The PDK used here is IHP SG13G2 with a modified .lib file: the timing, capacitance and power values were changed, while the .lef, .gds and wire RC files are unchanged. All results below are for the modified .lib, and differ from what the original PDK gives.

`src/rtl/alu_if.sv`:
```
// Operand/result bundle between the datapath and the registered ALU.
// clk and rst stay outside the interface as plain ports.
interface alu_if;
    logic [31:0] a;
    logic [31:0] b;
    logic [3:0]  aluc;
    logic [31:0] r;
    logic        zero;
    logic        negative;
    logic        carry;
    logic        overflow;

    modport master (
        output a, b, aluc,
        input  r, zero, negative, carry, overflow
    );

    modport slave (
        input  a, b, aluc,
        output r, zero, negative, carry, overflow
    );
endinterface

```
`src/rtl/alu.sv`:
```
// 32-bit MIPS-style ALU: 16 ops selected by aluc; result and flags registered,
// one new operation accepted every cycle with a latency of one clock.
module alu (
    input  logic  clk,
    input  logic  rst,
    alu_if.slave  bus
);
    typedef enum logic [3:0] {
        OP_ADDU = 4'b0000,
        OP_SUBU = 4'b0001,
        OP_ADD  = 4'b0010,
        OP_SUB  = 4'b0011,
        OP_AND  = 4'b0100,
        OP_OR   = 4'b0101,
        OP_XOR  = 4'b0110,
        OP_NOR  = 4'b0111,
        OP_LUI0 = 4'b1000,
        OP_LUI1 = 4'b1001,
        OP_SLTU = 4'b1010,
        OP_SLT  = 4'b1011,
        OP_SRA  = 4'b1100,
        OP_SRL  = 4'b1101,
        OP_SLL0 = 4'b1110,
        OP_SLL1 = 4'b1111
    } op_e;

    op_e                op;
    logic [4:0]         sh;
    logic [32:0]        sum_w;
    logic [32:0]        diff_w;
    logic [32:0]        sll_w;
    logic [32:0]        srl_w;
    logic signed [32:0] sra_w;
    logic               slt;

    logic [31:0]        res;
    logic               c_n;
    logic               v_n;

    assign op     = op_e'(bus.aluc);
    assign sh     = bus.a[4:0];
    assign sum_w  = {1'b0, bus.a} + {1'b0, bus.b};
    assign diff_w = {1'b0, bus.a} - {1'b0, bus.b};
    assign slt    = $signed(bus.a) < $signed(bus.b);

    // A guard bit on the far side of the shift catches the last bit shifted
    // out; with a zero shift amount it stays 0, so carry needs no special case.
    assign sll_w  = {1'b0, bus.b} << sh;
    assign srl_w  = {bus.b, 1'b0} >> sh;
    assign sra_w  = $signed({bus.b, 1'b0}) >>> sh;

    always_comb begin
        res = '0;
        c_n = 1'b0;
        v_n = 1'b0;
        case (op)
            OP_ADDU: begin
                res = sum_w[31:0];
                c_n = sum_w[32];
            end
            OP_ADD: begin
                res = sum_w[31:0];
                c_n = sum_w[32];
                v_n = (bus.a[31] == bus.b[31]) && (sum_w[31] != bus.a[31]);
            end
            OP_SUBU: begin
                res = diff_w[31:0];
                c_n = diff_w[32];
            end
            OP_SUB: begin
                res = diff_w[31:0];
                c_n = diff_w[32];
                v_n = (bus.a[31] != bus.b[31]) && (diff_w[31] != bus.a[31]);
            end
            OP_AND:           res = bus.a & bus.b;
            OP_OR:            res = bus.a | bus.b;
            OP_XOR:           res = bus.a ^ bus.b;
            OP_NOR:           res = ~(bus.a | bus.b);
            OP_LUI0, OP_LUI1: res = {bus.b[15:0], 16'h0000};
            OP_SLT:           res = {31'd0, slt};
            OP_SLTU:          res = {31'd0, diff_w[32]};
            OP_SRA: begin
                res = sra_w[32:1];
                c_n = sra_w[0];
            end
            OP_SRL: begin
                res = srl_w[32:1];
                c_n = srl_w[0];
            end
            OP_SLL0, OP_SLL1: begin
                res = sll_w[31:0];
                c_n = sll_w[32];
            end
            default: res = '0;
        endcase
    end

    always_ff @(posedge clk) begin
        if (rst) begin
            bus.r        <= '0;
            bus.zero     <= 1'b0;
            bus.negative <= 1'b0;
            bus.carry    <= 1'b0;
            bus.overflow <= 1'b0;
        end else begin
            bus.r        <= res;
            bus.zero     <= (res == '0);
            bus.negative <= res[31];
            bus.carry    <= c_n;
            bus.overflow <= v_n;
        end
    end
endmodule

```
`src/flat_wrapper.sv`:
```
// flat-port wrapper written by rule: the top's interface ports become plain ports
module alu_flat 
  (clk, rst, bus_a, bus_b, bus_aluc, bus_r, bus_zero, bus_negative, bus_carry, bus_overflow);
  alu_if bus_i ();
  input  logic clk;
  input  logic rst;
  input wire logic [$bits(bus_i.a)-1:0] bus_a;
  input wire logic [$bits(bus_i.b)-1:0] bus_b;
  input wire logic [$bits(bus_i.aluc)-1:0] bus_aluc;
  output wire logic [$bits(bus_i.r)-1:0] bus_r;
  output wire logic [$bits(bus_i.zero)-1:0] bus_zero;
  output wire logic [$bits(bus_i.negative)-1:0] bus_negative;
  output wire logic [$bits(bus_i.carry)-1:0] bus_carry;
  output wire logic [$bits(bus_i.overflow)-1:0] bus_overflow;
  assign bus_i.a = bus_a;
  assign bus_i.b = bus_b;
  assign bus_i.aluc = bus_aluc;
  assign bus_r = bus_i.r;
  assign bus_zero = bus_i.zero;
  assign bus_negative = bus_i.negative;
  assign bus_carry = bus_i.carry;
  assign bus_overflow = bus_i.overflow;
  alu u_core (.clk(clk), .rst(rst), .bus(bus_i));
endmodule
```
`config.mk`:
```
export PLATFORM = ihp-sg13g2
export DESIGN_NAME = alu_flat
export DESIGN_NICKNAME = d
export VERILOG_FILES = /design/src/rtl/alu_if.sv /design/src/rtl/alu.sv /design/src/flat_wrapper.sv
export SDC_FILE = /design/constraint.sdc
export NUM_CORES = 1
export LEC_CHECK = 0
export BUFFER_PORTS_ARGS = -buffer_cell sg13g2_buf_2
export CORE_MARGIN = 20
export CORE_UTILIZATION = 50
export CTS_CLUSTER_SIZE = 6
export DETAILED_ROUTE_END_ITERATION = 8
export LIB_FILES = /design/modified/sg13g2_stdcell_typ_1p20V_25C.lib
export PLACE_DENSITY = 0.67
export SETUP_SLACK_MARGIN = 0.05
export SLEW_MARGIN = 15
export SYNTH_ARGS = -nofsm -noshare
export SYNTH_HDL_FRONTEND = slang
export SYNTH_SLANG_ARGS = --single-unit
```
`constraint.sdc`:
```
create_clock -name clk -period 3.2 [get_ports clk]
set_clock_uncertainty 0.15 [all_clocks]
set_input_delay 0.32 -clock clk [delete_from_list [all_inputs] [get_ports clk]]
set_output_delay 0.32 -clock clk [all_outputs]
set_load 0.01 [all_outputs]
```
`ihp-sg13g2_excerpts/config.mk`:
```
# Some lines of ihp-sg13g2/config.mk
# A value set with ?= is a default, which the design's own settings replace.
export DONT_USE_CELLS += \
sg13g2_lgcp_1 \
sg13g2_sighold \
sg13g2_slgcp_1 \
sg13g2_dfrbp_2
export IO_PLACER_V ?= Metal2
export IO_PLACER_H ?= Metal3
export MIN_ROUTING_LAYER    ?= Metal2
export MAX_ROUTING_LAYER    ?= Metal5
```
`ihp-sg13g2_excerpts/tech.lef`:
```
# Some lines of ihp-sg13g2/lef/sg13g2_tech.lef
LAYER Metal1
  TYPE ROUTING ;
  DIRECTION HORIZONTAL ;
  PITCH 0.42 ;
  WIDTH 0.16 ;
END Metal1
LAYER Metal2
  TYPE ROUTING ;
  DIRECTION VERTICAL ;
  PITCH 0.48 ;
  WIDTH 0.20 ;
END Metal2
LAYER Metal3
  TYPE ROUTING ;
  DIRECTION HORIZONTAL ;
  PITCH 0.42 ;
  WIDTH 0.20 ;
END Metal3
LAYER Metal4
  TYPE ROUTING ;
  DIRECTION VERTICAL ;
  PITCH 0.48 ;
  WIDTH 0.20 ;
END Metal4
LAYER Metal5
  TYPE ROUTING ;
  DIRECTION HORIZONTAL ;
  PITCH 0.42 ;
  WIDTH 0.20 ;
END Metal5
# Some lines of ihp-sg13g2/lef/sg13g2_stdcell.lef
SITE CoreSite
  CLASS CORE ;
  SIZE 0.48 BY 3.78 ;
END CoreSite
```
`ihp-sg13g2_excerpts/setRC.tcl`:
```
# Some lines of ihp-sg13g2/setRC.tcl
# Resistance in kohm and capacitance in pF, per um of wire. Final timing uses extracted values instead.
set_layer_rc -layer Metal2 -resistance 2.53519E-03 -capacitance 1.69121E-04
set_layer_rc -layer Metal3 -resistance 1.54329E-03 -capacitance 1.82832E-04
set_layer_rc -layer Metal4 -resistance 6.31424E-04 -capacitance 1.66454E-04
set_layer_rc -layer Metal5 -resistance 6.84051E-04 -capacitance 8.57431E-05
set_wire_rc -signal -resistance 2.07259E-03 -capacitance 1.73072E-04
set_wire_rc -clock -resistance 2.48603E-03 -capacitance 1.44812E-04
```
`ihp-sg13g2_excerpts/modified/cells.lib`:
```
/* Modified .lib (not the original IHP SG13G2 values) */
/* Excerpt of the modified library that the flow read. It holds, for a selection of cell families,
   the type with the most instances after synthesis of the first run. Some cells of the worst setup
   path after layout of the first run are included. Some of that path's arcs have their delay table,
   with only the index points near the path's slews and loads. Of an arc's conditions, only those
   that set its delay on the path are kept. Further tables are examples, with their first few index
   points only. Everything else is left out. */
/* /design/modified/sg13g2_stdcell_typ_1p20V_25C.lib (modified) */
library (sg13g2_stdcell_typ_1p20V_25C) {
  delay_model : table_lookup;
  capacitive_load_unit (1,pf);
  leakage_power_unit : "1pW";
  time_unit : "1ns";
  voltage_unit : "1V";
  nom_voltage : 1.2;
  power_lut_template (POWER_7x7ds1) {
    variable_1 : input_transition_time;
    variable_2 : total_output_net_capacitance;
  }
  lu_table_template (TIMING_DELAY_7x7ds1) {
    variable_1 : input_net_transition;
    variable_2 : total_output_net_capacitance;
  }
  power_lut_template (passive_POWER_7x1ds1) {
    variable_1 : input_transition_time;
  }
  cell (sg13g2_a21o_1) {
    area : 12.7008;
    pin (X) {
      direction : "output";
      function : "((A1*A2)+B1)";
      max_capacitance : 0.3;
      timing () {
        related_pin : "A1";
        timing_sense : positive_unate;
        timing_type : combinational;
        when : "!B1";
        cell_rise (TIMING_DELAY_7x7ds1) {
          index_1 ("0.0186, 0.0966, 0.174");
          index_2 ("0.001, 0.0234");
          values ( \
            "0.0872302, 0.163577", \
            "0.125974, 0.202456", \
            "0.153432, 0.231126" \
          );
        }
      }
    }
    pin (A1) {
      direction : "input";
      capacitance : 0.00230994;
    }
    pin (A2) {
      direction : "input";
      capacitance : 0.00238624;
    }
    pin (B1) {
      direction : "input";
      capacitance : 0.00223689;
    }
  }
  cell (sg13g2_a21oi_1) {
    area : 9.072;
    cell_leakage_power : 104.174;
    pin (Y) {
      direction : "output";
      function : "!((A1*A2)+B1)";
      max_capacitance : 0.3;
    }
    pin (A1) {
      direction : "input";
      capacitance : 0.00256183;
    }
    pin (A2) {
      direction : "input";
      capacitance : 0.00259207;
    }
    pin (B1) {
      direction : "input";
      capacitance : 0.00244655;
    }
  }
  cell (sg13g2_and2_1) {
    area : 9.072;
    cell_leakage_power : 82.566;
    pin (X) {
      direction : "output";
      function : "(A*B)";
      max_capacitance : 0.3;
    }
    pin (A) {
      direction : "input";
      capacitance : 0.00256799;
    }
    pin (B) {
      direction : "input";
      capacitance : 0.00256148;
    }
  }
  cell (sg13g2_and4_1) {
    area : 14.5152;
    pin (X) {
      direction : "output";
      function : "(A*B*C*D)";
      max_capacitance : 0.3;
      timing () {
        related_pin : "C";
        timing_sense : positive_unate;
        timing_type : combinational;
        cell_rise (TIMING_DELAY_7x7ds1) {
          index_1 ("0.0966, 0.174");
          index_2 ("0.001, 0.0234");
          values ( \
            "0.190223, 0.287087", \
            "0.215251, 0.313447" \
          );
        }
      }
    }
    pin (A) {
      direction : "input";
      capacitance : 0.00239347;
    }
    pin (B) {
      direction : "input";
      capacitance : 0.00252075;
    }
    pin (C) {
      direction : "input";
      capacitance : 0.0025161;
    }
    pin (D) {
      direction : "input";
      capacitance : 0.00252414;
    }
  }
  cell (sg13g2_buf_1) {
    area : 7.2576;
    cell_leakage_power : 88.2536;
    pin (X) {
      direction : "output";
      function : "A";
      max_capacitance : 0.3;
    }
    pin (A) {
      direction : "input";
      capacitance : 0.00190125;
    }
  }
  cell (sg13g2_buf_16) {
    area : 45.36;
    pin (X) {
      direction : "output";
      function : "A";
      max_capacitance : 4.8;
      timing () {
        related_pin : "A";
        timing_sense : positive_unate;
        timing_type : combinational;
        cell_rise (TIMING_DELAY_7x7ds1) {
          index_1 ("0.0186, 0.0966, 0.174");
          index_2 ("0.001, 0.3744, 0.624");
          values ( \
            "0.0615666, 0.142936, 0.191403", \
            "0.102971, 0.185654, 0.234018", \
            "0.129829, 0.214729, 0.262879" \
          );
        }
      }
    }
    pin (A) {
      direction : "input";
      capacitance : 0.0143219;
    }
  }
  cell (sg13g2_dfrbpq_1) {
    area : 48.9888;
    cell_leakage_power : 306.31;
    pin (Q) {
      direction : "output";
      function : "IQ";
      max_capacitance : 0.3;
      timing () {
        related_pin : "CLK";
        timing_sense : non_unate;
        timing_type : rising_edge;
        cell_rise (TIMING_DELAY_7x7ds1) {
          index_1 ("0.0186, 0.0966, 0.174");
          index_2 ("0.001, 0.0234, 0.039");
          values ( \
            "0.162564, 0.230418, 0.275467", \
            "0.201638, 0.27009, 0.315259", \
            "0.228334, 0.29666, 0.341818" \
          );
        }
      }
    }
    pin (CLK) {
      direction : "input";
      capacitance : 0.00285277;
      internal_power () {
        rise_power (passive_POWER_7x1ds1) {
          index_1 ("0.0186, 0.0966, 0.174");
          values ( \
            "0.0151341, 0.0146049, 0.0146411" \
          );
        }
      }
    }
    pin (D) {
      direction : "input";
      capacitance : 0.00146221;
    }
    pin (RESET_B) {
      direction : "input";
      capacitance : 0.00523926;
    }
    ff (IQ,IQN) {
      clear : "RESET_B'";
      clocked_on : "CLK";
      next_state : "D";
    }
  }
  cell (sg13g2_inv_1) {
    area : 5.4432;
    cell_leakage_power : 51.0326;
    pin (Y) {
      direction : "output";
      function : "!(A)";
      max_capacitance : 0.3;
      timing () {
        related_pin : "A";
        timing_sense : negative_unate;
        timing_type : combinational;
        cell_rise (TIMING_DELAY_7x7ds1) {
          index_1 ("0.0186, 0.0966");
          index_2 ("0.001, 0.0234");
          values ( \
            "0.0234438, 0.0967825", \
            "0.0454101, 0.145212" \
          );
        }
      }
    }
    pin (A) {
      direction : "input";
      capacitance : 0.00237998;
    }
  }
  cell (sg13g2_mux2_1) {
    area : 18.144;
    cell_leakage_power : 165.047;
    pin (X) {
      direction : "output";
      function : "(!S*A0)+(S*A1)";
      max_capacitance : 0.3;
      timing () {
        related_pin : "S";
        timing_sense : negative_unate;
        timing_type : combinational;
        when : "(A0 * !A1)";
        cell_fall (TIMING_DELAY_7x7ds1) {
          index_1 ("0.0186, 0.0966");
          index_2 ("0.001, 0.0234, 0.039");
          values ( \
            "0.159398, 0.235387, 0.276933", \
            "0.197791, 0.273697, 0.315383" \
          );
        }
      }
      internal_power () {
        related_pin : "S";
        rise_power (POWER_7x7ds1) {
          index_1 ("0.0186, 0.0966, 0.174");
          index_2 ("0.001, 0.0234, 0.039");
          values ( \
            "0.00971214, 0.0101194, 0.0101488", \
            "0.00961441, 0.010001, 0.0100635", \
            "0.00958103, 0.00989186, 0.00995777" \
          );
        }
      }
    }
    pin (A0) {
      direction : "input";
      capacitance : 0.00228005;
    }
    pin (A1) {
      direction : "input";
      capacitance : 0.00236538;
    }
    pin (S) {
      direction : "input";
      capacitance : 0.00414125;
    }
  }
  cell (sg13g2_nand2_1) {
    area : 7.2576;
    cell_leakage_power : 36.5605;
    pin (Y) {
      direction : "output";
      function : "!(A*B)";
      max_capacitance : 0.3;
    }
    pin (A) {
      direction : "input";
      capacitance : 0.00236646;
    }
    pin (B) {
      direction : "input";
      capacitance : 0.00244206;
    }
  }
  cell (sg13g2_nand4_1) {
    area : 10.8864;
    pin (Y) {
      direction : "output";
      function : "!(A*B*C*D)";
      max_capacitance : 0.3;
      timing () {
        related_pin : "D";
        timing_sense : negative_unate;
        timing_type : combinational;
        cell_fall (TIMING_DELAY_7x7ds1) {
          index_1 ("0.174, 0.3294, 0.6408");
          index_2 ("0.001, 0.0234, 0.039");
          values ( \
            "0.153065, 0.379258, 0.52863", \
            "0.184513, 0.428358, 0.581486", \
            "0.227037, 0.511076, 0.674697" \
          );
        }
      }
    }
    pin (A) {
      direction : "input";
      capacitance : 0.00235424;
    }
    pin (B) {
      direction : "input";
      capacitance : 0.00246848;
    }
    pin (C) {
      direction : "input";
      capacitance : 0.00248384;
    }
    pin (D) {
      direction : "input";
      capacitance : 0.00245946;
    }
  }
  cell (sg13g2_nor2_1) {
    area : 7.2576;
    cell_leakage_power : 60.5342;
    pin (Y) {
      direction : "output";
      function : "!(A+B)";
      max_capacitance : 0.3;
    }
    pin (A) {
      direction : "input";
      capacitance : 0.00258458;
    }
    pin (B) {
      direction : "input";
      capacitance : 0.0024812;
    }
  }
  cell (sg13g2_nor4_2) {
    area : 21.7728;
    pin (Y) {
      direction : "output";
      function : "!(A+B+C+D)";
      max_capacitance : 0.6;
      timing () {
        related_pin : "A";
        timing_sense : negative_unate;
        timing_type : combinational;
        cell_rise (TIMING_DELAY_7x7ds1) {
          index_1 ("0.0966, 0.174");
          index_2 ("0.001, 0.0468, 0.078");
          values ( \
            "0.143493, 0.432726, 0.62702", \
            "0.16098, 0.453237, 0.647751" \
          );
        }
      }
    }
    pin (A) {
      direction : "input";
      capacitance : 0.00489505;
    }
    pin (B) {
      direction : "input";
      capacitance : 0.00485959;
    }
    pin (C) {
      direction : "input";
      capacitance : 0.00482125;
    }
    pin (D) {
      direction : "input";
      capacitance : 0.00470387;
    }
  }
  cell (sg13g2_o21ai_1) {
    area : 9.072;
    cell_leakage_power : 93.7136;
    pin (Y) {
      direction : "output";
      function : "!((A1+A2)*B1)";
      max_capacitance : 0.3;
      timing () {
        related_pin : "A1";
        timing_sense : negative_unate;
        timing_type : combinational;
        cell_rise (TIMING_DELAY_7x7ds1) {
          index_1 ("0.0186, 0.0966");
          index_2 ("0.001, 0.0234, 0.039");
          values ( \
            "0.0588205, 0.196792, 0.291266", \
            "0.0839065, 0.225308, 0.320031" \
          );
        }
      }
      internal_power () {
        related_pin : "B1";
        rise_power (POWER_7x7ds1) {
          index_1 ("0.0186, 0.0966, 0.174");
          index_2 ("0.001, 0.0234, 0.039");
          values ( \
            "0.00262373, 0.00341938, 0.00340757", \
            "0.00238613, 0.00305371, 0.00311408", \
            "0.00261584, 0.0028296, 0.00304085" \
          );
        }
      }
    }
    pin (A1) {
      direction : "input";
      capacitance : 0.00357384;
    }
    pin (A2) {
      direction : "input";
      capacitance : 0.00354104;
    }
    pin (B1) {
      direction : "input";
      capacitance : 0.00340221;
    }
  }
  cell (sg13g2_or2_1) {
    area : 9.072;
    cell_leakage_power : 57.4475;
    pin (X) {
      direction : "output";
      function : "(A+B)";
      max_capacitance : 0.3;
      timing () {
        related_pin : "A";
        timing_sense : positive_unate;
        timing_type : combinational;
        cell_rise (TIMING_DELAY_7x7ds1) {
          index_1 ("0.0186, 0.0966");
          index_2 ("0.001, 0.0234");
          values ( \
            "0.0687674, 0.149256", \
            "0.114107, 0.195234" \
          );
        }
      }
    }
    pin (A) {
      direction : "input";
      capacitance : 0.00271563;
    }
    pin (B) {
      direction : "input";
      capacitance : 0.00252683;
    }
  }
  cell (sg13g2_tiehi) {
    area : 7.2576;
    cell_leakage_power : 30.1944;
    pin (L_HI) {
      direction : "output";
      function : "1";
    }
  }
  cell (sg13g2_xnor2_1) {
    area : 14.5152;
    cell_leakage_power : 107.122;
    pin (Y) {
      direction : "output";
      function : "!(A^B)";
      max_capacitance : 0.3;
      timing () {
        related_pin : "A";
        timing_sense : non_unate;
        timing_type : combinational;
        cell_rise (TIMING_DELAY_7x7ds1) {
          index_1 ("0.0186, 0.0966, 0.174");
          index_2 ("0.001, 0.0234, 0.039");
          values ( \
            "0.0679951, 0.233019, 0.345434", \
            "0.102422, 0.273229, 0.386099", \
            "0.123809, 0.307959, 0.421804" \
          );
        }
      }
    }
    pin (A) {
      direction : "input";
      capacitance : 0.00505961;
    }
    pin (B) {
      direction : "input";
      capacitance : 0.00457948;
    }
  }
}
```
# results with the modified .lib
# Word-level counts from Yosys, hierarchy flattened
# Cells that the tools add are included.
# totals
regBits,36
input_bits,70
out_inout_bits,36
elab_cells,45
# classes
add_sub_neg,2
n_lt_le_gt_ge,1
n_eq_ne,19
n_shift,3
muxes,3
n_bitwise,4
n_reduce_logical,8
# op_table
cell,count
$pmux W32 S12,1
$add A32 B32 Y33,1
$shl A32 B5 Y33,1
$shr A33 B5 Y33,1
$sshr A33 B5 Y33,1
$sub A32 B32 Y33,1
$and A32 B32 Y32,1
$eq A4 B4 Y1 const B,8
$logic_not A32 Y1,1
$lt A32 B32 Y1,1
$not A32 Y32,1
$or A32 B32 Y32,1
$xor A32 B32 Y32,1
$eq A4 B3 Y1 const B,4
$eq A4 B2 Y1 const B,2
$reduce_or A2 Y1,4
$pmux W1 S5,1
$eq A4 B1 Y1 const B,1
$logic_not A4 Y1,1
$ne A1 B1 Y1,3
$logic_and A1 B1 Y1,2
$pmux W1 S2,1
$eq A1 B1 Y1,1

# Longest topological paths before layout
# Gate-level depths: netlist of the first run.
# depth
word_depth,4
depth_mapped,18
ltp_nobuf,13

# Worst setup path before layout of the first run
# OpenSTA, ideal clock, no wires.
# synth_path
kind,input-to-reg
from,in bus_a[5]
to,"reg, netlist name u_core.bus.zero"
setup_time_ns,0.145
arrival_time_ns,2.554
required_ns,2.905
path_slack_ns,0.351
stages,17
path_buffers,4
path_cell_list,buf_16 xor2_1 or3_1 buf_4 or4_1 buf_4 o21ai_1 buf_4 o21ai_1 and2_2 mux2_1 a221oi_1 nand4_1 nor4_2 and4_1 nand4_1 nor4_2
# synth_between
elab_chain_len,4
elab_cells_between_ends,9
cone_classes,add/sub: 2; order compare: 1; mux: 1; bitwise: 4; reduce/logical: 1
# synth_lines
element,line_no,source
from (decl),flat_wrapper.sv:7,input wire logic [$bits(bus_i.a)-1:0] bus_a;
"parallel branches: the longest is 2 deep, another holds $sub A32 B32 Y33",n/a,
$pmux W32 S12 (*),alu.sv:56,case (op)
$logic_not A32 Y1 (*),alu.sv:107,bus.zero <= (res == '0);
# Mark *: on every way between the ends.
# A chain may end at the register's enable or synchronous reset.

# Worst setup path after layout of the first run
# layout_path
from,in bus_a[0]
to,"reg, netlist name u_core.bus.zero"
# layout_between
elab_chain_len,4
elab_cells_between_ends,12
cone_classes,add/sub: 2; order compare: 1; shift: 3; mux: 1; bitwise: 4; reduce/logical: 1
# layout_lines
element,line_no
"parallel branches: the longest is 2 deep, another holds $add A32 B32 Y33",n/a
$pmux W32 S12 (*),alu.sv:56
$logic_not A32 Y1 (*),alu.sv:107
# Marked as above.

# The excerpt's cells in the synthesized netlist of the first run
# synth_cells_by_type
lib_cell,count,total_area_um2
o21ai_1,185,1678.3
nor2_1,182,1320.9
buf_1,159,1154.0
nand2_1,150,1088.6
mux2_1,133,2413.2
a21oi_1,126,1143.1
inv_1,47,255.8
and2_1,45,408.2
xnor2_1,40,580.6
a21o_1,36,457.2
dfrbpq_1,35,1714.6
nand4_1,34,370.1
or2_1,26,235.9
and4_1,9,130.6
nor4_2,5,108.9
buf_16,2,90.7
tiehi,1,7.3
types not in the excerpt (20),572,6823.2
all cells,1787,19981.2

# Worst setup path after layout of the first run, arc by arc
# Extracted parasitics: loads include the wires, and delays are computed at the effective capacitance, not at the whole load.
# layout_launch
kind,input-to-reg
port_arrival_ns,0.3200
# layout_path_arcs
lib_cell,arc,edge_in_out,input_wire_delay_ns,input_slew_ns,fanout,load_pF,cell_delay_ns
buf_16,A to X,rise to rise,0.0003,0.0006,4,0.0380,0.0599
buf_16,A to X,rise to rise,0.0006,0.0244,8,0.0853,0.0811
buf_16,A to X,rise to rise,0.0050,0.0384,5,0.0243,0.0772
mux2_1,S to X,rise to fall,0.0002,0.0229,3,0.0126,0.2009
mux2_1,A1 to X,fall to fall,0.0002,0.0721,3,0.0119,0.1788
mux2_1,A1 to X,fall to fall,0.0001,0.0693,2,0.0078,0.1616
a22oi_1,A2 to Y,fall to rise,0.0001,0.0552,2,0.0109,0.1445
buf_1,A to X,rise to rise,0.0002,0.1375,1,0.0036,0.1118
buf_1,A to X,rise to rise,0.0000,0.0320,1,0.0087,0.0857
buf_1,A to X,rise to rise,0.0002,0.0486,1,0.0056,0.0838
buf_1,A to X,rise to rise,0.0001,0.0364,1,0.0089,0.0886
buf_1,A to X,rise to rise,0.0001,0.0499,1,0.0074,0.0898
a21o_1,A1 to X,rise to rise,0.0001,0.0435,1,0.0056,0.1152
nand3_1,A to Y,rise to fall,0.0000,0.0463,1,0.0104,0.1356
a221oi_1,C1 to Y,fall to rise,0.0002,0.1355,2,0.0088,0.1742
nand4_1,D to Y,rise to fall,0.0001,0.2001,1,0.0080,0.2300
nor4_2,A to Y,fall to rise,0.0001,0.1666,1,0.0083,0.2058
and4_1,C to X,rise to rise,0.0001,0.1400,1,0.0145,0.2628
nand4_1,B to Y,rise to fall,0.0003,0.0963,1,0.0099,0.2061
nor4_2,D to Y,fall to rise,0.0002,0.2053,1,0.0023,0.1235
# layout_capture
arrival_time_ns,3.1451
required_ns,3.1033
path_slack_ns,-0.0418

# results with the modified .lib
==> qor.csv, run 1 <==
metric,value,unit
drive_above_1_share,0.112,
clkTransAtPathRegs,0.03,ns
die_w,240,µm
syn_area,20000,µm²
grt_pass1_vias,14634,
yosysWarnings,1,
hold_start,bus_a[30],
cp_slowest_cell,and4_1,
dr.pass1.iters,5,
area_delta_synth_final,18.8,%
ir_worst_vdd,0.00491,V
post-place-ws,-0.402,ns
clk_path_buf_depth,2,
synth.avg_cell_area,11.2,µm²
vias_per_cell,6.94,
antenna_found_initial,0,
crit_arrival,3.15,ns
yosysSeqAreaShare,0.0858,
postLayoutSetupSlackWorst,-0.0418,ns
critical_path_class,in -> reg,
crit_buf_inv,8,
worst_slew_pin_slew,0.415,ns
max-cap-violations,0,
start_util,0.509,
utilization,0.605,
timing.final.crit_period,3.24,ns
fp-row-count,52,
whs_endpoint,u_core.bus.overflow$_SDFF_PP0_,
grt.overflow.total,0,
max_freq,308,MHz
grtUsageTotal,0.155,
setup_violations,1,
wl_metal3,31.2,mm
syn_inst,1787,
layout_common_cells,"447 x buf_1, 185 x o21ai_1, 178 x nor2_1",
drt_iter0_drc,1575,
route.vias.total,15438,
total_power,2.81,mW
tap_cells,0,
slew_violations,0,
cts_tree,done,
metal4_length,8.68,mm
cts.sinks,35,
cp-end-kind,flop,
cts_buffers,9,
crit_chain,buf_16 -> buf_16 -> buf_16 -> mux2_1 -> mux2_1 -> mux2_1 -> a22oi_1 -> buf_1 -> buf_1 -> buf_1 -> buf_1 -> buf_1 -> a21o_1 -> nand3_1 -> a221oi_1 -> nand4_1 -> nor4_2 -> and4_1 -> nand4_1 -> nor4_2,
synth_flop_cell,dfrbpq_1,
grt_pass1_wl,103,mm
fp.dieArea,57600,µm²
cp-start-kind,input pin,
ios,106,
drt-metal2-wl,27.9,mm
ys_types,37,
wl,68.5,mm
p_leak,623,nW
htree_levels,3,
cp_top_family,simple AND/OR/NAND/NOR gates,
hpwl,56.9,mm
final.period_utilization,1.01,
cp_max_fo,8,
startpoint,bus_a[0],
drv_fanout,0,
crit_top_cell,buf_1,
worstHoldPathCells,4,
hold_viol,0,
fill_cells,2347,
cp.required,3.10,ns
core_area,39200,µm²
hp-class,in -> reg,
die_h,240,µm
synth_seq_cells,35,
cpPeakStageDelay,0.26,ns
rsz0062_at_grt,yes,
cts_root_buf,buf_8,
final_nets,2290,
status,"complete, but fails checks",
wire_per_inst,30.8,µm
ant_nets,0,
cellPowerDensity,118,nW/µm²
routabilityCongestion,0.693,
mostFrequentLayoutCell,buf_1,
port_buffers,105,
failed_checks,negative setup slack,
diodes,0,
max-slew-margin-rel,0.835,
drc,0,
grt_start_max_net_pins,9,
area by class of cell:
class                      instances  area, µm²  area share
tie                               35        254      0.0107
clock buffer                      14        285      0.0120
sequential                        35       1710      0.0722
multi-input combinational       1438      15700       0.663
timing repair buffer             654       5500       0.231
inverter                          47        259      0.0109
sequential cells by signal, indices dropped and copies added, names as in the netlist:
signal	count
u_core.bus.negative	1
u_core.bus.overflow	1
u_core.bus.r	31
u_core.bus.zero	1
u_core.bus.carry	1
logic make-up after synthesis:
family	synth area share
AO/OA/AOI/OAI	0.248
multiplexers	0.161
flip-flops	0.0858
XOR/XNOR	0.0516
other	0.000363
AND/OR/NAND/NOR	0.324
buffers and inverters	0.129
where the power goes:
group	internal [mW]	switching (mW)
Clock	0.286	0.156
Sequential	0.878	0.00550
Combinational	0.706	0.778
Total	1.87	0.939
worst max-delay path by stage:
stage                     depth (start not counted)                          to
after floorplan                                  17  u_core.bus.zero$_SDFF_PP0_
after global placement                           17  u_core.bus.zero$_SDFF_PP0_
after detailed placement                         18  u_core.bus.zero$_SDFF_PP0_
after CTS                                        17  u_core.bus.zero$_SDFF_PP0_
after global routing                             17  u_core.bus.zero$_SDFF_PP0_
final                                            20  u_core.bus.zero$_SDFF_PP0_
metal layers:
layer,vias to the layer above,track usage,share of wire
Metal1,7170,-,-
Metal2,7078,0.350,0.41
Metal3,1125,0.254,0.46
Metal4,65,0.0279,0.13
Metal5,-,0.00227,0.010
synth_stat cells (8+ instances only):
master,n,area share
mux4_1,21,0.040
and2_1,45,0.020
a21o_1,36,0.023
xor2_1,31,0.023
nand3b_1,8,0.0051
a221oi_1,62,0.045
nor3_1,54,0.025
dfrbpq_1,35,0.086
nor2_1,182,0.066
o21ai_1,185,0.084
buf_4,22,0.016
nor4_1,31,0.017
nand2b_1,51,0.023
buf_2,82,0.037
xnor2_1,40,0.029
or4_1,10,0.0073
buf_1,159,0.058
nand4_1,34,0.019
a21oi_1,126,0.057
or2_1,26,0.012
inv_1,47,0.013
a22oi_1,68,0.037
and3_1,16,0.010
mux2_1,133,0.12
and4_1,9,0.0065
nor2b_1,52,0.024
nand2_1,150,0.054
nand3_1,48,0.022
per-stage QoR:
stage	hold slack (ns)	cell area, µm²	instances	setup TNS, ns
3_3_place_gp	0.412	22500	2144	-0.345
6_report	0.296	23700	2223	-0.0418
3_5_place_dp	0.412	22500	2144	-0.402
2_1_floorplan	0.344	20200	1821	0
4_1_cts	0.270	23600	2227	0
5_1_grt	0.289	23700	2223	-0.199
timing repair:
action / 4_1_cts / 5_1_grt
pin swaps: 13 / 16
hold buffers: 0 / 0
setup buffers: 69 / 13
endpoints found under the setup margin: 1 / 5
gates resized for setup: 58 / 31
gates cloned: 0 / 0
Note: power is estimated with default switching activity, not from simulation.
==> inputs of run 2 (changes only) <==
--- a/config.mk
+++ b/config.mk
@@ -5,13 +5,14 @@
 export SDC_FILE = /design/constraint.sdc
 export NUM_CORES = 1
 export LEC_CHECK = 0
+export ABC_CLOCK_PERIOD_IN_PS = 3200
 export BUFFER_PORTS_ARGS = -buffer_cell sg13g2_buf_2
 export CORE_MARGIN = 20
 export CORE_UTILIZATION = 50
 export CTS_CLUSTER_SIZE = 6
 export DETAILED_ROUTE_END_ITERATION = 8
 export LIB_FILES = /design/modified/sg13g2_stdcell_typ_1p20V_25C.lib
-export PLACE_DENSITY = 0.67
+export PLACE_DENSITY = 0.76
 export SETUP_SLACK_MARGIN = 0.05
 export SLEW_MARGIN = 15
 export SYNTH_ARGS = -nofsm -noshare
# results with the modified .lib
==> run 2 against run 1 <==
The run still ends with negative setup slack unresolved. Clock-buffer cell count unchanged. Total power down 0.60%. Sequential share of layout area up 0.060 points. Final area down 0.82%. Maximum frequency down 2.7%. Via count up 2.5%. Die area unchanged. First-iteration DRC count up 17%. Global-route usage down 0.60 points. Final cell count down 2.1%. Critical path type unchanged. Critical endpoint unchanged.
==> qor.csv, run 2 (synthesis gave the netlist of run 1 again) <==
metric,value,unit,change
grt_pass1_vias,14350,,-1.9%
timing.final.crit_period,3.33,ns,+0.0910 ns
cts_root_buf,buf_8,,
dr.pass1.iters,5,,unchanged
whs,0.186,ns,-0.110 ns
placed_cell_area,22300,µm²,-1.0%
max_freq,300,MHz,-2.7%
setup_violations,1,,unchanged
wire_per_inst,31.6,µm,+2.6%
critical_path_class,in -> reg,,
cp-start-kind,input pin,,
die_w,240,µm,unchanged
grt.overflow.total,0,,unchanged
mostFrequentLayoutCell,buf_1,,
cp.required,3.10,ns,about the same
core_area,39200,µm²,unchanged
utilization,0.600,,-0.00495
fp.dieArea,57600,µm²,unchanged
grt_pass1_wl,100,mm,-3.0%
cts.sinks,35,,unchanged
fin_setup_tns,-0.133,ns,-0.0910 ns
cellPowerDensity,119,nW/µm²,+0.22%
cp-end-kind,flop,,
drive_above_1_share,0.111,,-0.00171
die_h,240,µm,unchanged
layout_common_cells,"417 x buf_1, 185 x o21ai_1, 179 x nor2_1",,
ios,106,,unchanged
final_area,23500,µm²,-0.82%
max-cap-violations,0,,unchanged
hold_start,rst,,
tap_cells,0,,unchanged
whs_endpoint,u_core.bus.r[3]$_SDFF_PP0_,,
hpwl,56.1,mm,-1.3%
largest_register_ffs,31,,unchanged
ant_nets,0,,unchanged
slew_violations,0,,unchanged
total_power,2.79,mW,-0.60%
hp-class,in -> reg,,
diodes,0,,unchanged
top_register,u_core.bus.r,,
start_util,0.509,,unchanged
final.period_utilization,1.04,,+0.0284
wl,68.8,mm,+0.40%
drt_iter0_drc,1838,,+17%
area_delta_synth_final,17.8,%,
worstHoldPathCells,2,,-2
postLayoutSetupSlackWorst,-0.133,ns,-0.0910 ns
grtUsageTotal,0.149,,-0.00599
fp-row-count,52,,unchanged
antenna_found_initial,0,,unchanged
clkTransAtPathRegs,0.04,ns,about the same
failed_checks,negative setup slack,,
worst_slew_pin_slew,0.392,ns,-0.0231 ns
crit_arrival,3.24,ns,+0.09 ns
route.vias.total,15821,,+2.5%
vias_per_cell,7.27,,+4.7%
cts_tree,done,,
port_buffers,105,,unchanged
drc,0,,unchanged
status,"complete, but fails checks",,
hold_buffers,0,,unchanged
cts_buffers,9,,unchanged
dp.cells,2113,,-1.4%
post-place-ws,-0.396,ns,+0.00538 ns
drv_fanout,0,,unchanged
fin_cells,2176,,-2.1%
ir_worst_vdd,0.00335,V,-32%
max-slew-margin-rel,0.844,,+0.00922
routabilityCongestion,0.713,,+2.8%
cp_max_fo,7,,-1
rsz0062_at_grt,yes,,
hold_viol,0,,unchanged
htree_levels,3,,unchanged
final_nets,2243,,-2.1%
p_leak,640,nW,+2.8%
clk_path_buf_depth,2,,unchanged
grt_start_max_net_pins,9,,unchanged
[run 2: cell count changes in the layout (fill, tap and decap cells not counted), moves of 2 or more]
cell / delta
nor4_2: +3
a21oi_2: +6
buf_8: +6
a21oi_1: -6
nor4_1: -3
buf_1: -30
buf_2: -22
buf_4: -2
nor3_2: +2
nor3_1: -2
[run 2: area by class of cell]
cell class | count | area, µm²
Clock buffer | 14 | 285
Tie cell | 35 | 254
Fill cell | 2233 | 15700
Inverter | 47 | 259
Sequential cell | 35 | 1710
Timing Repair Buffer | 607 | 5240
Multi-Input combinational cell | 1438 | 15800
[run 2: where the power goes]
group | total, mW | switching [mW] | internal, mW
logic | 1.47 | 0.780 | 0.686
registers | 0.883 | 0.00507 | 0.878
clock network | 0.444 | 0.157 | 0.286
[run 2: worst max path at each step]
stage	startpoint	endpoint	depth (start not counted)
floorplan	bus_a[5]	u_core.bus.zero$_SDFF_PP0_	17
detailed placement	bus_a[0]	u_core.bus.zero$_SDFF_PP0_	17
finish	bus_b[9]	u_core.bus.zero$_SDFF_PP0_	18
global placement	bus_a[0]	u_core.bus.zero$_SDFF_PP0_	17
CTS	bus_a[0]	u_core.bus.zero$_SDFF_PP0_	17
global route	bus_b[5]	u_core.bus.zero$_SDFF_PP0_	16
[run 2: metal layers]
metal,vias to the layer above,share of wire,routed length [µm],GRT usage
Metal2,7114,0.39,27100,0.344
Metal3,1511,0.43,29700,0.236
Metal4,127,0.16,11100,0.0306
Metal5,-,0.013,928,0.00125
Metal1,7069,-,-,-
[run 2: worst max-delay path: stages]
cell and delay (ns):
buf_2 0.09, buf_8 0.10, buf_8 0.09, mux2_1 0.16, mux2_1 0.17, mux2_2 0.20
a22oi_1 0.16, buf_2 0.15, a21oi_2 0.08, or3_1 0.22, a221oi_1 0.16, and2_1 0.16
nand4_1 0.24, buf_2 0.17, nor4_2 0.19, and4_1 0.26, nand4_1 0.16, nor4_2 0.16
[run 2: what timing repair did]
| item | 4_1_cts | 5_1_grt |
|---|---|---|
| setup buffers | 16 | 35 |
| setup endpoints to repair | 1 | 4 |
| gates cloned | 0 | 0 |
| resized for setup | 14 | 83 |
| pin swaps | 6 | 33 |
==> inputs of run 3 (changes only) <==
==> constraint.sdc (replaced) <==
create_clock -name clk -period 3.2 [get_ports clk]
set_clock_uncertainty 0.15 [all_clocks]
set_input_delay 0.16 -clock clk [delete_from_list [all_inputs] [get_ports clk]]
set_output_delay 0.16 -clock clk [all_outputs]
set_load 0.01 [all_outputs]
# results with the modified .lib
==> run 3 against run 2 <==
The flow still finishes with violations (negative setup slack). Die area is the same. Via count shrank 6.4%. Core utilization shrank 4.1 points. Non-clock buffer count shrank 160. Global-route usage shrank 0.70 points. Largest power group unchanged.
==> qor.csv, run 3 (synthesis gave the netlist of run 1 again) <==
metric,value,unit,change
hold_viol,0,,unchanged
tap_cells,0,,unchanged
largest_register_ffs,31,,unchanged
crit_chain,buf_4 -> buf_8 -> buf_4 -> mux2_1 -> mux2_1 -> mux2_1 -> a22oi_1 -> a21oi_2 -> or3_1 -> a221oi_1 -> and2_1 -> nand4_1 -> buf_2 -> nor4_2 -> and4_1 -> nand4_1 -> nor4_2,,
timing.final.crit_period,3.26,ns,-0.0758 ns
fin_cells,2016,,-7.4%
diodes,0,,unchanged
top_register,u_core.bus.r,,
crit_arrival,3.15,ns,-0.09 ns
clkTransAtPathRegs,0.03,ns,about the same
drive_above_1_share,0.0962,,-0.0145
ant_nets,0,,unchanged
hp-class,in -> reg,,
metal3_usage,0.225,,-0.0106
antenna_found_initial,0,,unchanged
postLayoutSetupSlackWorst,-0.0570,ns,+0.0758 ns
final.period_utilization,1.02,,-0.0237
crit_top_cell,mux2_1,,
layout_common_cells,"292 x buf_1, 185 x o21ai_1, 181 x nor2_1",,
routabilityCongestion,0.728,,+2.2%
max-cap-violations,0,,unchanged
hpwl,54.3,mm,-3.2%
slew_violations,0,,unchanged
dr.pass1.iters,5,,unchanged
die_h,240,µm,unchanged
drv_fanout,0,,unchanged
cts_tree,done,,
cp-end-kind,flop,,
total_power,2.67,mW,-4.5%
p_leak,658,nW,+2.8%
port_buffers,105,,unchanged
status,"complete, but fails checks",,
cp_slowest_cell,and4_1,,
start_util,0.509,,unchanged
route.vias.total,14806,,-6.4%
cp_max_fo,8,,+1
fin_setup_tns,-0.0570,ns,+0.0758 ns
dp.cells,1985,,-6.1%
grt.overflow.total,0,,unchanged
final_nets,2083,,-7.1%
rsz0062_at_grt,yes,,
critical_path_class,in -> reg,,
max-slew-margin-rel,0.832,,-0.0116
grt.busiest_layer,Metal2,,
core_area,39200,µm²,unchanged
clk_path_buf_depth,2,,unchanged
setup_violations,1,,unchanged
cts.sinks,35,,unchanged
cts_buffers,9,,unchanged
drc,0,,unchanged
cts_root_buf,buf_8,,
cp-start-kind,input pin,,
mostFrequentLayoutCell,buf_1,,
ios,106,,unchanged
fp-row-count,52,,unchanged
fp.dieArea,57600,µm²,unchanged
cellPowerDensity,122,nW/µm²,+2.5%
grtUsagemetal4,0.0233,,-0.00731
vias_per_cell,7.34,,+1.0%
max_freq,307,MHz,+2.3%
cp.required,3.09,ns,about the same
final-seq-area,1710,µm²,unchanged
die_w,240,µm,unchanged
htree_levels,3,,unchanged
fill_cells,2433,,+9.0%
grtUsageTotal,0.142,,-0.00699
area_delta_synth_final,9.74,%,
ir_worst_vdd,0.00320,V,-4.4%
drt_iter0_drc,1513,,-18%
grt_pass1_wl,95.7,mm,-4.5%
wire_per_inst,31.9,µm,+1.1%
failed_checks,negative setup slack,,
hold_buffers,0,,unchanged
grt_pass1_vias,13720,,-4.4%
wl,64.4,mm,-6.3%
worst_slew_pin_slew,0.421,ns,+0.0290 ns
grtUsagemetal2,0.330,,-0.0143
cpPeakStageDelay,0.26,ns,about the same
multi_input_area,15700,µm²,-0.38%
grt_start_max_net_pins,9,,unchanged
run 3: changes by cell type in the layout (fill, tap and decap cells not counted), sizes merged:
cell,change
buf,-160
run 3: area by class of cell:
cell class / count / area share
clock buffers: 14 / 0.0130
inverters: 47 / 0.0117
multi-input cells: 1438 / 0.718
flip-flops and latches: 35 / 0.0782
tie cells: 35 / 0.0116
repair buffers: 447 / 0.168
run 3: what timing repair did:
item,CTS,global route
endpoints found under the setup margin,1,1
pin swaps,3,21
gates cloned,0,0
setup buffers,2,15
gates resized for setup,1,35
run 3: routing by layer:
layer,vias to the layer above,wire (µm)
Metal1,6746,-
Metal3,1218,28200
Metal2,6742,26500
Metal4,100,8700
Metal5,-,990
run 3: worst max-delay path, delay by kind of cell:
family	cells	cell delay, ns
AO/OA/AOI/OAI	3	0.45
buffers and inverters	4	0.51
multiplexers	3	0.55
AND/OR/NAND/NOR	7	1.47
run 3: where the power goes:
group	internal, mW	total [mW]	switching [mW]
combinational	0.612	1.35	0.733
sequential	0.878	0.883	0.00503
clock	0.286	0.439	0.152
total	1.78	2.67	0.890
run 3: path summary, 6_finish.rpt:
path / cells past startpoint / start / endpoint / slack (ns)
worst min-delay path: 2 / rst / u_core.bus.r[12]$_SDFF_PP0_ / 0.03
worst max-delay path: 17 / bus_a[0] / u_core.bus.zero$_SDFF_PP0_ / -0.06
run 3: through the flow:
step	utilization	worst slack (ns)	hold WS, ns	cell area [µm²]
floorplan	-	0.511	0.184	20200
global placement	0.542	-0.252	0.238	21300
detailed placement	0.542	-0.245	0.242	21300
CTS	0.550	0.0530	0.0296	21600
global route	0.559	-0.126	0.0301	21900
finish	0.559	-0.0570	0.0350	21900
